--- src/rtl/sha2_pkg.sv ---
// rtl/sha2_pkg.sv - shared types and presets for the SHA-2 block padder
package sha2_pkg;

    typedef enum logic [1:0] {
        S_RX,
        S_FILL,
        S_EMIT
    } state_t;

    typedef enum logic [1:0] {
        SLOT_DATA,
        SLOT_PAD,
        SLOT_ZERO,
        SLOT_LEN
    } slot_mode_t;

    localparam logic [7:0] PAD_BYTE = 8'h80;

    localparam int SHA256_PKT_W = 64;
    localparam int SHA256_BLK_W = 512;
    localparam int SHA256_LEN_W = 64;

    localparam int SHA512_PKT_W = 64;
    localparam int SHA512_BLK_W = 1024;
    localparam int SHA512_LEN_W = 128;

endpackage

--- src/rtl/sha2_slot_fmt.sv ---
// rtl/sha2_slot_fmt.sv - formats one block slot from packet data, pad marker, zero or length slice
module sha2_slot_fmt
    import sha2_pkg::*;
#(
    parameter int PKT_W = 64,
    parameter int NB_W  = $clog2(PKT_W / 8)
) (
    input  logic [PKT_W-1:0] pkt,
    input  logic             lst_pkt,
    input  logic [NB_W-1:0]  lst_nb,
    input  slot_mode_t       mode,
    input  logic [PKT_W-1:0] len_slice,
    output logic [PKT_W-1:0] slot
);

    localparam int NBYTES = PKT_W / 8;

    always_comb begin
        slot = '0;
        case (mode)
            SLOT_DATA: begin
                slot = pkt;
                // partial last packet: keep bytes below lst_nb, marker at lst_nb, zeros after
                if (lst_pkt && lst_nb != '0) begin
                    for (int b = 0; b < NBYTES; b++) begin
                        if (b == int'(lst_nb)) begin
                            slot[PKT_W-1-8*b -: 8] = PAD_BYTE;
                        end else if (b > int'(lst_nb)) begin
                            slot[PKT_W-1-8*b -: 8] = 8'h00;
                        end
                    end
                end
            end
            SLOT_PAD:  slot = {PAD_BYTE, {(PKT_W-8){1'b0}}};
            SLOT_LEN:  slot = len_slice;
            default:   slot = '0;
        endcase
    end

endmodule

--- src/rtl/sha2_blk_padder.sv ---
// rtl/sha2_blk_padder.sv - packs message packets into SHA-2 blocks and applies message padding
module sha2_blk_padder
    import sha2_pkg::*;
#(
    parameter int PKT_W = 64,
    parameter int BLK_W = 512,
    parameter int LEN_W = 64,
    parameter int NB_W  = $clog2(PKT_W / 8)
) (
    input  logic             clk,
    input  logic             rst,
    input  logic             clr,
    input  logic [PKT_W-1:0] pkt,
    input  logic             pkt_val,
    input  logic             lst_pkt,
    input  logic [NB_W-1:0]  lst_nb,
    output logic             pkt_rdy,
    output logic [BLK_W-1:0] blk,
    output logic             blk_val,
    input  logic             blk_rdy,
    output logic             msg_end,
    output logic [LEN_W-1:0] msg_len
);

    localparam int W        = BLK_W / PKT_W;
    localparam int L        = LEN_W / PKT_W;
    localparam int IDX_W    = $clog2(W);
    localparam int LEN_BASE = W - L;
    localparam logic [IDX_W-1:0] IDX_LAST = IDX_W'(W - 1);
    localparam logic [IDX_W-1:0] IDX_LEN  = IDX_W'(LEN_BASE);

    state_t           state;
    state_t           state_nxt;
    logic [IDX_W-1:0] idx;
    logic             pad_done;
    logic             len_ok;
    logic             lst_seen;
    logic             msg_end_q;

    slot_mode_t       mode;
    logic             wr;
    logic             wr_last;
    logic             accept;
    logic             emit_done;
    logic [PKT_W-1:0] slot;
    logic [PKT_W-1:0] len_slice;
    logic [NB_W:0]    nb;

    assign pkt_rdy = (state == S_RX) && !rst;
    assign blk_val = (state == S_EMIT);
    assign msg_end = blk_val && msg_end_q;
    assign wr_last = wr && (idx == IDX_LAST);

    assign nb = (lst_pkt && lst_nb != '0) ? {1'b0, lst_nb} : (NB_W+1)'(PKT_W / 8);

    // length slice for slot idx; slot LEN_BASE carries the most significant slice
    assign len_slice = PKT_W'(msg_len >> (LEN_W - PKT_W * (int'(idx) - LEN_BASE + 1)));

    sha2_slot_fmt #(
        .PKT_W (PKT_W),
        .NB_W  (NB_W)
    ) u_slot_fmt (
        .pkt       (pkt),
        .lst_pkt   (lst_pkt),
        .lst_nb    (lst_nb),
        .mode      (mode),
        .len_slice (len_slice),
        .slot      (slot)
    );

    always_ff @(posedge clk or posedge rst) begin
        if (rst) begin
            state <= S_RX;
        end else begin
            state <= state_nxt;
        end
    end

    always_comb begin
        state_nxt = state;
        wr        = 1'b0;
        accept    = 1'b0;
        emit_done = 1'b0;
        mode      = SLOT_ZERO;
        case (state)
            S_RX: begin
                if (pkt_val) begin
                    accept = 1'b1;
                    wr     = 1'b1;
                    mode   = SLOT_DATA;
                    if (lst_pkt) begin
                        state_nxt = S_FILL;
                    end
                end
            end
            S_FILL: begin
                wr = 1'b1;
                if (!pad_done) begin
                    mode = SLOT_PAD;
                end else if (len_ok && idx >= IDX_LEN) begin
                    mode = SLOT_LEN;
                end
            end
            S_EMIT: begin
                if (blk_rdy) begin
                    emit_done = 1'b1;
                    state_nxt = (msg_end_q || !lst_seen) ? S_RX : S_FILL;
                end
            end
            default: state_nxt = S_RX;
        endcase
        if (wr && idx == IDX_LAST) begin
            state_nxt = S_EMIT;
        end
        if (clr) begin
            state_nxt = S_RX;
        end
    end

    always_ff @(posedge clk or posedge rst) begin
        if (rst) begin
            idx       <= '0;
            blk       <= '0;
            msg_len   <= '0;
            pad_done  <= 1'b0;
            len_ok    <= 1'b0;
            lst_seen  <= 1'b0;
            msg_end_q <= 1'b0;
        end else if (clr) begin
            idx       <= '0;
            blk       <= '0;
            msg_len   <= '0;
            pad_done  <= 1'b0;
            len_ok    <= 1'b0;
            lst_seen  <= 1'b0;
            msg_end_q <= 1'b0;
        end else begin
            if (wr) begin
                for (int s = 0; s < W; s++) begin
                    if (idx == IDX_W'(s)) begin
                        blk[(W-1-s)*PKT_W +: PKT_W] <= slot;
                    end
                end
                idx <= wr_last ? '0 : idx + IDX_W'(1);
            end
            if (accept) begin
                msg_len <= msg_len + (LEN_W'(nb) << 3);
                if (lst_pkt) begin
                    lst_seen <= 1'b1;
                    pad_done <= (lst_nb != '0);
                    len_ok   <= (idx < IDX_LEN);
                end
            end
            if (wr && mode == SLOT_PAD) begin
                pad_done <= 1'b1;
                len_ok   <= (idx < IDX_LEN);
            end
            // a block closed without the length field leaves the whole next block for it
            if (wr_last) begin
                if (mode == SLOT_LEN) begin
                    msg_end_q <= 1'b1;
                end else begin
                    len_ok <= 1'b1;
                end
            end
            if (emit_done && msg_end_q) begin
                msg_len   <= '0;
                pad_done  <= 1'b0;
                len_ok    <= 1'b0;
                lst_seen  <= 1'b0;
                msg_end_q <= 1'b0;
            end
        end
    end

endmodule

--- config.mk ---
export PLATFORM = asap7
export DESIGN_NAME = sha2_blk_padder
export DESIGN_NICKNAME = d
export VERILOG_FILES = /design/src/rtl/sha2_pkg.sv /design/src/rtl/sha2_slot_fmt.sv /design/src/rtl/sha2_blk_padder.sv
export SDC_FILE = /design/constraint.sdc
export NUM_CORES = 1
export LEC_CHECK = 0
export BUFFER_PORTS_ARGS = -buffer_cell BUFx2_ASAP7_75t_R
export CORE_MARGIN = 1
export CORE_UTILIZATION = 61
export CORNER = TC
export DETAILED_ROUTE_END_ITERATION = 10
export PLACE_DENSITY = 0.95
export REMOVE_ABC_BUFFERS = 1
export SLEW_MARGIN = 20
export SYNTH_ARGS = -nofsm -noshare
export SYNTH_HDL_FRONTEND = slang
export SYNTH_SLANG_ARGS = --single-unit
--- constraint.sdc ---
# times in ps, capacitances in fF
create_clock -name clk -period 4140 [get_ports clk]
set_input_delay 1242 -clock clk [delete_from_list [all_inputs] [get_ports clk]]
set_output_delay 1242 -clock clk [all_outputs]
set_load 5 [all_outputs]
Word level (Yosys, flattened, before mapping):

Index checks and enable logic that the tools add are counted.
W data, S select, Z words.

* bits of input ports: 73
* logic and storage cells: 164
* bits in registers: 585

* reduce and logical (&&, ||, !) cells: 42
* equality and inequality tests: 22
* magnitude comparators: 9
* shifts and indexed selects: 1
* mux-type cells: 70
* add/sub/neg operators: 5

Operator list (count)
* $mux W512: 2
* $mux W64: 12
* $pmux W64 S3: 1
* $mux W8: 15
* $add A64 B7 Y64: 1
* $shr A64 B32 Y64: 1
* $mux W1: 26
* $reduce_and A2 Y1: 11
* $reduce_bool A2 Y1: 9
* $reduce_bool A3 Y1: 5
* $mux W2: 7
* $eq A3 B3 Y1 const A: 4
* $eq A3 B3 Y1 const B: 4
* $gt A3 B3 Y1 const A: 4
* $sub A8 B11 Y12 const A: 1
* $mux W3: 3
* $ne A4 B3 Y1 const B: 2
* $reduce_bool A4 Y1: 2
* $logic_and A1 B1 Y1: 7
* $eq A2 B3 Y1 const A: 2
* $eq A3 B2 Y1 const B: 2
* $gt A2 B3 Y1 const A: 2
* $logic_not A3 Y1: 2
* $pmux W2 S3: 1
* other kinds (19): 23

Longest topological paths before layout:

Gate-level depths: netlist of run 1.

* depth after elaboration: 12
* depth in mapped cells: 9
* gate-level depth less buffers: 7

Modules after synthesis:

From an unflattened synthesis of run 1, not the netlist that was laid out.

* cell total of the unflattened synthesis: 2887
* area, all modules: 416.449 um2

By module, submodules not included
* sha2_blk_padder: cells each 2779, seq. area each 220.625 um2, instances 1, area each 404.843 um2
* sha2_slot_fmt: cells each 108, seq. area each 0.000 um2, instances 1, area each 11.606 um2

Worst setup path before layout of run 1:

Ideal clock, no wire load.

* path kind: in2out
* from: in rst
* to: out pkt_rdy
* path slack: 1631.3 ps
* stages on the path: 1
* required time: 2898.0 ps
* path buffers: 0
* arrival: 1266.7 ps
* cell sequence: NOR2x1

* longest elaborated chain between the ends: 2

Ends and longest elaborated chain
* start: declaration: line sha2_blk_padder.sv:11 `input logic rst,`
* $logic_not A1 Y1 (no source line)
* $logic_and A1 B1 Y1: line sha2_blk_padder.sv:49 `assign pkt_rdy = (state == S_RX) && !rst;`
* end: declaration: line sha2_blk_padder.sv:17 `output logic pkt_rdy,`

No other way between the ends.

Worst setup path after layout of run 1:

Ends and elaborated chain as after synthesis.

==> out/results.txt, run 1 <==
outcome: complete, but fails checks
failing checks: slew limit
Antenna Cells: 0
Root Buffer: BUFx8
post_cts resized: 0
Clock power frac: 0.423
register area share after synthesis: 0.529
ys flop type: DFFASRHQNx1
Final Hold Vio Count: 0
Area growth syn-to-layout: 19.9%
async set-reset flop share out of synthesis: 1.00
Synth Instances: 2,928
RSZ-0062 raised after global routing: no
Post-Syn Area: 417 sq um
Startpoint Class: input pin
XOR/XNOR Fraction of Synth Area: 0.0145
Slew Limit Fails: 23
switching share of power: 0.373
IO Pins: 652
Power Total: 0.000278 W
CTS Sinks: 582
Flop pwr share: 0.375
Post-DRT Antenna Nets: 0
die height: 28.1 um
DR iter-0 viols: 1,082
crit path DAT: 1306 ps
CORE AREA: 676 sq um
max incr delay on CP: 29 ps
GP Congestion: 0.594
Clock Latency Late Sink: 105 ps
Period minus WS final: 2548 ps
Most Frequent Cell on Critical Path: BUFx2
M2 Wirelength: 3100 um
Max Clk Rate: 393 MHz
kind of cell adding the most delay to the critical path: buffers and inverters
Min-Delay Path Depth: 1
H-tree levels: 1
Final period util: 0.615
#FFs+latches synth: 582
CTS Hold Bufs: 0
Cell Rows: 96
die width: 28.1 um
R2R depth: 7
# port buffers: 648
global-route wire length before repair: 18,000 um
Hold EP: blk[3]$_DFFE_PP0P_
M4 wire len: 2640 um
Total GRT Usage: 0.182
Max FO, Critical Path: 2
worst slew pin tran: 362 ps
Reg-to-Reg End: blk[360]$_DFFE_PP0P_
Area after DPL: 484 sq um
post-CTS setup buffers: 0
compound-cell area share of the yosys netlist: 0.206
CP required: 2898 ps
Max-Cap Viols: 0
total vias in the final route: 33,722
Clock Path Buffers: 3
Num CTS Buffers: 30
Adder-Cell Fraction of Synth Area: 0.000315
final setup fails: 0
GRT overflow: 0
Hold Crit Start: blk[3]$_DFFE_PP0P_
share of cells above drive strength 1: 0.264
final setup TNS: 0 ps
HPWL Detailed: 8410 um
Net Sw Power: 0.000104 W
Reg clk slew, reported paths: 20 ps
M3 WL: 6120 um
skew final: 12.5 ps
largest net degree at the start of global routing: 150
Netlist cell types: 38
vias in the first global route: 29,764
Die Footprint: 792 sq um
WL/cell: 2.92 um
CP max stage cell: BUFx2
Comb power frac: 0.202
CTS tree: done
drt total wl: 12,500 um
max-slew headroom at the worst pin: -0.132
Avg Cell Area, Syn: 0.142 sq um
Starting Density: 0.617
Synth top area share: 0.529
crit path cell chain: BUFx2 -> NOR2x1 -> BUFx2
DRC violations left: 0
R2R Setup Slk: 3632 ps
Hold WC Path Type: flop to flop
critical path type: input pin to output pin
CP endpoint kind: output pin
leakage: 391 nW
final instance area: 500 sq um
Highest Signal Layer: M6
post-synthesis simple-gate area fraction: 0.149
Peak VDD IR: 0.409 mV
# nets final: 4,083
fin util: 0.739
synth warn: 1
worst r2r src: state[0]$_DFFE_PP0P_
Cell Int Power: 0.000174 W
synth top area cells: DFFASRHQNx1 53%, OAI21x1 9.3%, OR3x1 7.5%
Power Dens Cells: 556 nW/um^2
drt pass-1 iters: 4
Yosys top cell by area: DFFASRHQNx1
CP Buf/Inv Count: 2
main combinational cell family by area after synthesis: compound AO/OA/AOI/OAI gates
Vias/cell: 7.89
[cell type report]
| cell class | instances | area, sq um |
|---|---|---|
| Fill cell | 3057 | 176 |
| Clock inverter | 20 | 2.64 |
| Inverter | 587 | 25.8 |
| Sequential cell | 582 | 221 |
| Clock buffer | 36 | 10.2 |
| Multi-Input combinational cell | 1535 | 154 |
| Timing Repair Buffer | 689 | 53.9 |
| Tie cell | 585 | 25.6 |
| Tap cell | 241 | 7.03 |
[cell usage after synthesis (2+ instances only)]
master,number
AND3x1,59
OA21x2,194
AO211x2,3
AOI21x1,13
NOR2x1,60
AO32x1,4
AND2x4,2
OR4x1,28
NAND2x1,64
XNOR2x2,28
AOI211x1,2
XNOR2x1,8
OAI22x1,13
AND4x1,6
AND2x2,58
OR5x1,19
AND3x2,2
OAI21x1,334
NOR3x1,6
OR3x1,358
AO21x1,242
OA211x2,5
BUFx6f,2
NAND3x1,2
BUFx2,208
DFFASRHQNx1,582
BUFx3,11
INVx1,587
OR2x2,19
[cells by family after synthesis]
| family | Yosys count |
|---|---|
| other | 2 |
| buffers and inverters | 809 |
| xor gates and xnor gates | 37 |
| AOI/OAI and AO/OA | 812 |
| and+or+nand+nor | 685 |
| adders and majority gates | 1 |
| DFF | 582 |
[sequential cells by signal, summed over array words and instances, names as in the netlist]
name / cells
blk: 512
lst_seen: 1
len_ok: 1
msg_len: 61
msg_end_q: 1
pad_done: 1
state: 2
idx: 3
[through the flow]
stage / cells / setup WS (ps) / hold WS (ps)
finish: 4275 / 1592 / 57.2
floorplan: 3289 / 1270 / 55.0
global route: 4275 / 1591 / 57.9
detailed placement: 4212 / 1593 / 57.7
global placement: 4212 / 1593 / 57.0
CTS: 4268 / 1593 / 57.2
[cell usage in the layout (no fill, tap or decap), types with 8 or more instances in the layout]
master	netlist	layout
XNOR2x2	28	28
NOR2x1	60	60
AO21x1	242	242
INVx5	0	8
AOI21x1	13	13
DFFASRHQNx1	582	582
OR4x1	28	28
TIEHIx1	1	582
XNOR2x1	8	8
OR2x2	19	19
OAI21x1	334	334
BUFx3	11	21
OR5x1	19	19
NAND2x1	64	64
BUFx6f	2	13
AND3x1	59	59
AND2x2	58	58
INVx1	587	585
OA21x2	194	194
OR3x1	358	358
BUFx16f	0	30
BUFx2	208	649
OAI22x1	13	13
[power by group through the flow]
stage	Combinational [W]	Sequential [W]	Clock [W]
after global placement	0.0000536	0.000107	0
after global routing	0.0000579	0.000104	0.000121
after detailed placement	0.0000542	0.000107	0
final	0.0000562	0.000104	0.000117
after floorplan	0.0000393	0.000107	0
after CTS	0.0000544	0.000104	0.000116
[per-layer routing]
| metal | vias up | GRT usage |
|---|---|---|
| M3 | 4333 | 0.373 |
| M5 | 6 | 0.0505 |
| M4 | 614 | 0.0776 |
| M6 | 0 | 0 |
| M1 | 10961 | - |
| M7 | - | 0 |
| M2 | 17808 | 0.397 |
[worst reg2reg max path, stage by stage, from the launching register on]
cell         delay [ps]
DFFASRHQNx1          86
INVx1                39
OA21x2               35
AND2x2               26
AND3x1              116
BUFx3                84
AO21x1               79
OA21x2               22
[worst max path at each step]
stage | from | end | depth (start not counted)
floorplan | rst | blk[0]$_DFFE_PP0P_ | 1
global placement | rst | pkt_rdy | 3
detailed placement | rst | pkt_rdy | 3
CTS | rst | pkt_rdy | 3
global route | rst | pkt_rdy | 3
finish | rst | pkt_rdy | 3
No activity file was read; power rests on OpenSTA's default activity.
==> run 2: changes to the inputs <==
ABC_AREA = 1   (was not set)
CORE_UTILIZATION = 56   (was 61)
PLACE_DENSITY = 0.92   (was 0.95)
clock period = 2370 ps   (was 4140 ps; I/O delays follow)
==> out/results.txt, run 2 <==
#FFs+latches synth: 582
Vias/cell: 7.50
final instance area: 494 sq um
Die Footprint: 844 sq um
post-CTS setup buffers: 0
Post-DRT Antenna Nets: 0
Startpoint Class: input pin
Synth top cells by count: 613 x INVx1, 582 x DFFASRHQNx1, 467 x AO21x1
Max FO, Critical Path: 53
Top Registers: blk (512), msg_len (61), idx (3)
CTS Sinks: 582
Root Buffer: BUFx8
HPWL Detailed: 8550 um
worst r2r src: state[1]$_DFFE_PP0P_
Post-Syn Area: 410 sq um
max-slew headroom at the worst pin: 0.0625
GP Congestion: 0.611
Comb power frac: 0.233
skew final: 12.2 ps
CTS Hold Bufs: 0
H-tree levels: 1
R2R Setup Slk: 1802 ps
commonest non-fill, non-tap cell in the layout: BUFx2
Max Clk Rate: 633 MHz
die width: 29.1 um
switching share of power: 0.370
final hold slack: 68.9 ps
largest net degree at the start of global routing: 132
Peak VDD IR: 1.24 mV
Final Hold Vio Count: 0
DR iter-0 viols: 983
Total GRT Usage: 0.166
highest-count cells in the layout ignoring fill and taps: 654 x BUFx2, 607 x INVx1, 582 x DFFASRHQNx1, 582 x TIEHIx1, 466 x AO21x1
Most Frequent Cell on Critical Path: BUFx2
Top reg by flops: blk
global-route wire length before repair: 17,200 um
max reg flops: 512
leakage: 370 nW
ys flop type: DFFASRHQNx1
Final period util: 0.667
drt pass-1 iters: 4
Clock Path Buffers: 3
CP endpoint kind: output pin
WL/cell: 2.76 um
crit path cell chain: BUFx2 -> INVx4 -> AND3x1 -> BUFx2
Hold EP: msg_len[63]$_DFFE_PP0P_
async set-reset flop share out of synthesis: 1.00
Min-Delay Path Depth: 1
CP max stage cell: AND3x1
worst slew pin tran: 300 ps
IO Pins: 652
outcome: complete, no violations
Yosys top cell by area: DFFASRHQNx1
crit path DAT: 870 ps
Clock Latency Late Sink: 106 ps
RSZ-0062 raised after global routing: no
Area growth syn-to-layout: 20.6%
Avg Cell Area, Syn: 0.138 sq um
Period minus WS final: 1581 ps
Power Total: 0.000531 W
CP required: 1659 ps
Synth Instances: 2,969
Reg-to-Reg End: blk[159]$_DFFE_PP0P_
Num CTS Buffers: 31
Flop pwr share: 0.376
Netlist cell types: 40
vias in the first global route: 28,791
GRT overflow: 0
Reg clk slew, reported paths: 19 ps
Area after DPL: 480 sq um
register area share after synthesis: 0.538
Max-Cap Viols: 0
final setup TNS: 0 ps
Cell Int Power: 0.000334 W
Slew Limit Fails: 0
Power Dens Cells: 1080 nW/um^2
synth top area cells: DFFASRHQNx1 54%, AO21x1 10%, AND3x1 7.4%
CORE AREA: 722 sq um
post_cts resized: 0
Clock power frac: 0.391
total vias in the final route: 32,721
Synth top area share: 0.538
Antenna Cells: 0
Net Sw Power: 0.000197 W
Hold Crit Start: msg_len[63]$_DFFE_PP0P_
Starting Density: 0.568
share of cells above drive strength 1: 0.251
R2R depth: 7
drt total wl: 12,100 um
Cell Rows: 99
Hold WC Path Type: flop to flop
final worst slack: 789 ps
die height: 29.1 um
max incr delay on CP: 45 ps
CTS tree: done
DRC violations left: 0
most frequent cell after synthesis: INVx1
critical path type: input pin to output pin
# nets final: 4,166
Place WS: 805 ps
synth warn: 1
# port buffers: 648
final setup fails: 0
run 2: changes by cell type in the layout (fill, tap and decap cells not counted), sizes merged, moves of 19 or more:
| cell | change |
|---|---|
| OR3 | -344 |
| AND3 | +288 |
| OAI21 | -236 |
| AO21 | +225 |
| OA21 | -158 |
| AND2 | +149 |
| NOR2 | +93 |
| NAND2 | +57 |
| INV | +37 |
| XNOR2 | -36 |
| AO32 | +26 |
| OR4 | -26 |
| AO22 | +22 |
| OR5 | -19 |
run 2: power groups by stage:
stage	Clock (W)	Combinational (W)	Sequential, W
final	0.000208	0.000124	0.000200
after global routing	0.000215	0.000128	0.000200
after CTS	0.000206	0.000121	0.000200
after detailed placement	0	0.000121	0.000205
after global placement	0	0.000120	0.000204
after floorplan	0	0.0000884	0.000205
run 2: kinds of logic (layout without fill, tap and decap cells):
family,after synthesis,count (layout),share of synthesized area
AO/OA/AOI/OAI,690,690,0.163
XOR/XNOR,7,7,0.00277
buffers and inverters,805,1370,0.100
other,2,585,0.000213
flip-flops,582,582,0.538
AND/OR/NAND/NOR,883,883,0.195
run 2: worst max path at each step:
stage | slack (ps) | start | endpoint | cells past startpoint
3_5_place_dp | 805 | rst | pkt_rdy | 4
4_1_cts | 804 | rst | pkt_rdy | 4
5_1_grt | 788 | rst | pkt_rdy | 4
6_report | 789 | rst | pkt_rdy | 4
2_1_floorplan | -1123 | rst | pkt_rdy | 2
3_3_place_gp | 804 | rst | pkt_rdy | 4
run 2: metrics by stage:
step | utilization | cells
floorplan | - | 3376
global placement | 0.665 | 4302
finish | 0.685 | 4365
global route | 0.685 | 4365
detailed placement | 0.665 | 4302
CTS | 0.682 | 4359
run 2: area by class of cell:
cell class / instances / area [sq um]
inverter: 629 / 27.9
clock buffer: 45 / 11.5
multi-input combinational: 1580 / 148
clock inverter: 12 / 1.09
fill: 3287 / 228
tap: 248 / 7.23
timing repair buffer: 684 / 52.1
tie: 585 / 25.6
sequential: 582 / 221
run 2: worst max-delay path, delay by kind of cell:
| family | cells | cell delay [ps] |
|---|---|---|
| buf+inv | 3 | 90 |
| simple gates | 1 | 45 |
run 2: layer usage:
layer  wire, um  global-route usage  up-vias  part of all wire
M7            3                   0        -           0.00025
M6            0                   0        4                 0
M5          587              0.0431        8             0.049
M4         2340              0.0631      561              0.19
M3         5980               0.350     3874              0.50
M2         3150               0.358    17302              0.26
M1            -                   -    10972                 -
==> run 3: changes to the inputs <==
ABC_AREA = 0   (was 1)
clock period = 1530 ps   (was 2370 ps; I/O delays follow)
==> out/results.txt, run 3 (synthesis gave the netlist of run 1 again) <==
Hold WC Path Type: flop to flop
drt pass-1 iters: 6
final hold slack: 57.6 ps
Most Frequent Cell on Critical Path: BUFx2
WP depth: 3
Startpoint Class: input pin
skew final: 15.0 ps
commonest non-fill, non-tap cell in the layout: BUFx2
crit path cell chain: BUFx2 -> NOR2x1 -> BUFx2
max incr delay on CP: 29 ps
Area growth syn-to-layout: 19.8%
largest net degree at the start of global routing: 130
HPWL Detailed: 8650 um
CP endpoint kind: output pin
Reg-to-Reg End: blk[257]$_DFFE_PP0P_
worst slew pin tran: 252 ps
final setup fails: 0
RSZ-0062 raised after global routing: no
# port buffers: 648
WL/cell: 3.01 um
# nets final: 4,083
Max FO, Critical Path: 2
fill count: 3,515
Power Dens Cells: 1520 nW/um^2
kind of cell adding the most delay to the critical path: buffers and inverters
final worst slack: 549 ps
Final period util: 0.641
Top Registers: blk (512), msg_len (61), idx (3)
Top reg by flops: blk
post_cts resized: 0
CP endpoint: pkt_rdy
Total GRT Usage: 0.173
CTS Hold Bufs: 0
final setup TNS: 0 ps
GRT overflow: 0
die height: 29.3 um
Antenna Cells: 0
R2R Setup Slk: 1019 ps
max reg flops: 512
critical path type: input pin to output pin
drt total wl: 12,900 um
GP Congestion: 0.601
DR iter-0 viols: 1,041
Root Buffer: BUFx8
Num CTS Buffers: 31
Final Hold Vio Count: 0
DRC violations left: 0
crit path DAT: 522 ps
IO Pins: 652
Max-Cap Viols: 0
global-route wire length before repair: 18,400 um
H-tree levels: 1
CP Buf/Inv Count: 2
vias in the first global route: 29,442
CP max stage cell: BUFx2
Peak VDD IR: 1.64 mV
Reg clk slew, reported paths: 24 ps
Clock Latency Late Sink: 107 ps
worst r2r src: state[0]$_DFFE_PP0P_
placed cells: 4,223
Vias/cell: 7.89
share of cells above drive strength 1: 0.264
Slew Limit Fails: 0
max-slew headroom at the worst pin: 0.214
CTS Sinks: 582
Die Footprint: 857 sq um
CTS tree: done
Starting Density: 0.567
highest-count cells in the layout ignoring fill and taps: 648 x BUFx2, 585 x INVx1, 582 x DFFASRHQNx1, 582 x TIEHIx1, 358 x OR3x1
R2R depth: 7
Clock Path Buffers: 3
post-route insts no fill: 4,285
die width: 29.3 um
Max Clk Rate: 1020 MHz
Worst setup startpoint: rst
Period minus WS final: 981 ps
Cell Rows: 100
leakage: 390 nW
post-CTS setup buffers: 0
Post-DRT Antenna Nets: 0
total vias in the final route: 33,790
CORE AREA: 735 sq um
CP required: 1071 ps
outcome: complete, no violations
Place WS: 549 ps
-- run 3: worst register-to-register path: cells and delay by family (launching register included) --
family                 cells  stage delay, ps
buffers and inverters      2             144
AOI/OAI and AO/OA          3             117
and+or+nand+nor            2             144
DFF                        1              86
-- run 3: worst min path at each step --
| stage | start | endpoint | cells after the start |
|---|---|---|---|
| final | blk[255]$_DFFE_PP0P_ | blk[255]$_DFFE_PP0P_ | 1 |
| after global routing | blk[5]$_DFFE_PP0P_ | blk[5]$_DFFE_PP0P_ | 1 |
| after CTS | blk[5]$_DFFE_PP0P_ | blk[5]$_DFFE_PP0P_ | 1 |
| after detailed placement | blk[511]$_DFFE_PP0P_ | blk[511]$_DFFE_PP0P_ | 1 |
| after global placement | blk[5]$_DFFE_PP0P_ | blk[5]$_DFFE_PP0P_ | 1 |
| after floorplan | blk[3]$_DFFE_PP0P_ | blk[3]$_DFFE_PP0P_ | 1 |
-- run 3: layer usage --
metal,routed length (um),global-route usage
M6,6,0
M5,774,0.0593
M3,6140,0.343
M7,0,0
M4,2510,0.0630
M2,3460,0.392
-- run 3: cell type report --
class                           instances  area, sq um  area share
Clock buffer                           41         11.4      0.0227
Timing Repair Buffer                  688         52.7       0.106
Tap cell                              251         7.32      0.0147
Tie cell                              585         25.6      0.0512
Clock inverter                         16         2.16     0.00432
Sequential cell                       582          221       0.442
Multi-Input combinational cell       1535          154       0.308
Inverter                              587         25.8      0.0516
-- run 3: through the flow --
step / utilization / instance area [sq um] / power [W]
after floorplan: - / 426 / 0.000395
after global placement: 0.659 / 484 / 0.000434
after detailed placement: 0.659 / 484 / 0.000436
after CTS: 0.677 / 498 / 0.000756
after global routing: 0.680 / 499 / 0.000776
final: 0.680 / 499 / 0.000761
-- run 3: report_power, final --
part | switching (W) | total (W) | internal [W] | leakage [nW]
Sequential | 0.00000651 | 0.000282 | 0.000275 | 83.1
Clock | 0.000166 | 0.000328 | 0.000162 | 19.6
Combinational | 0.000106 | 0.000151 | 0.0000442 | 287
Total | 0.000279 | 0.000761 | 0.000482 | 390
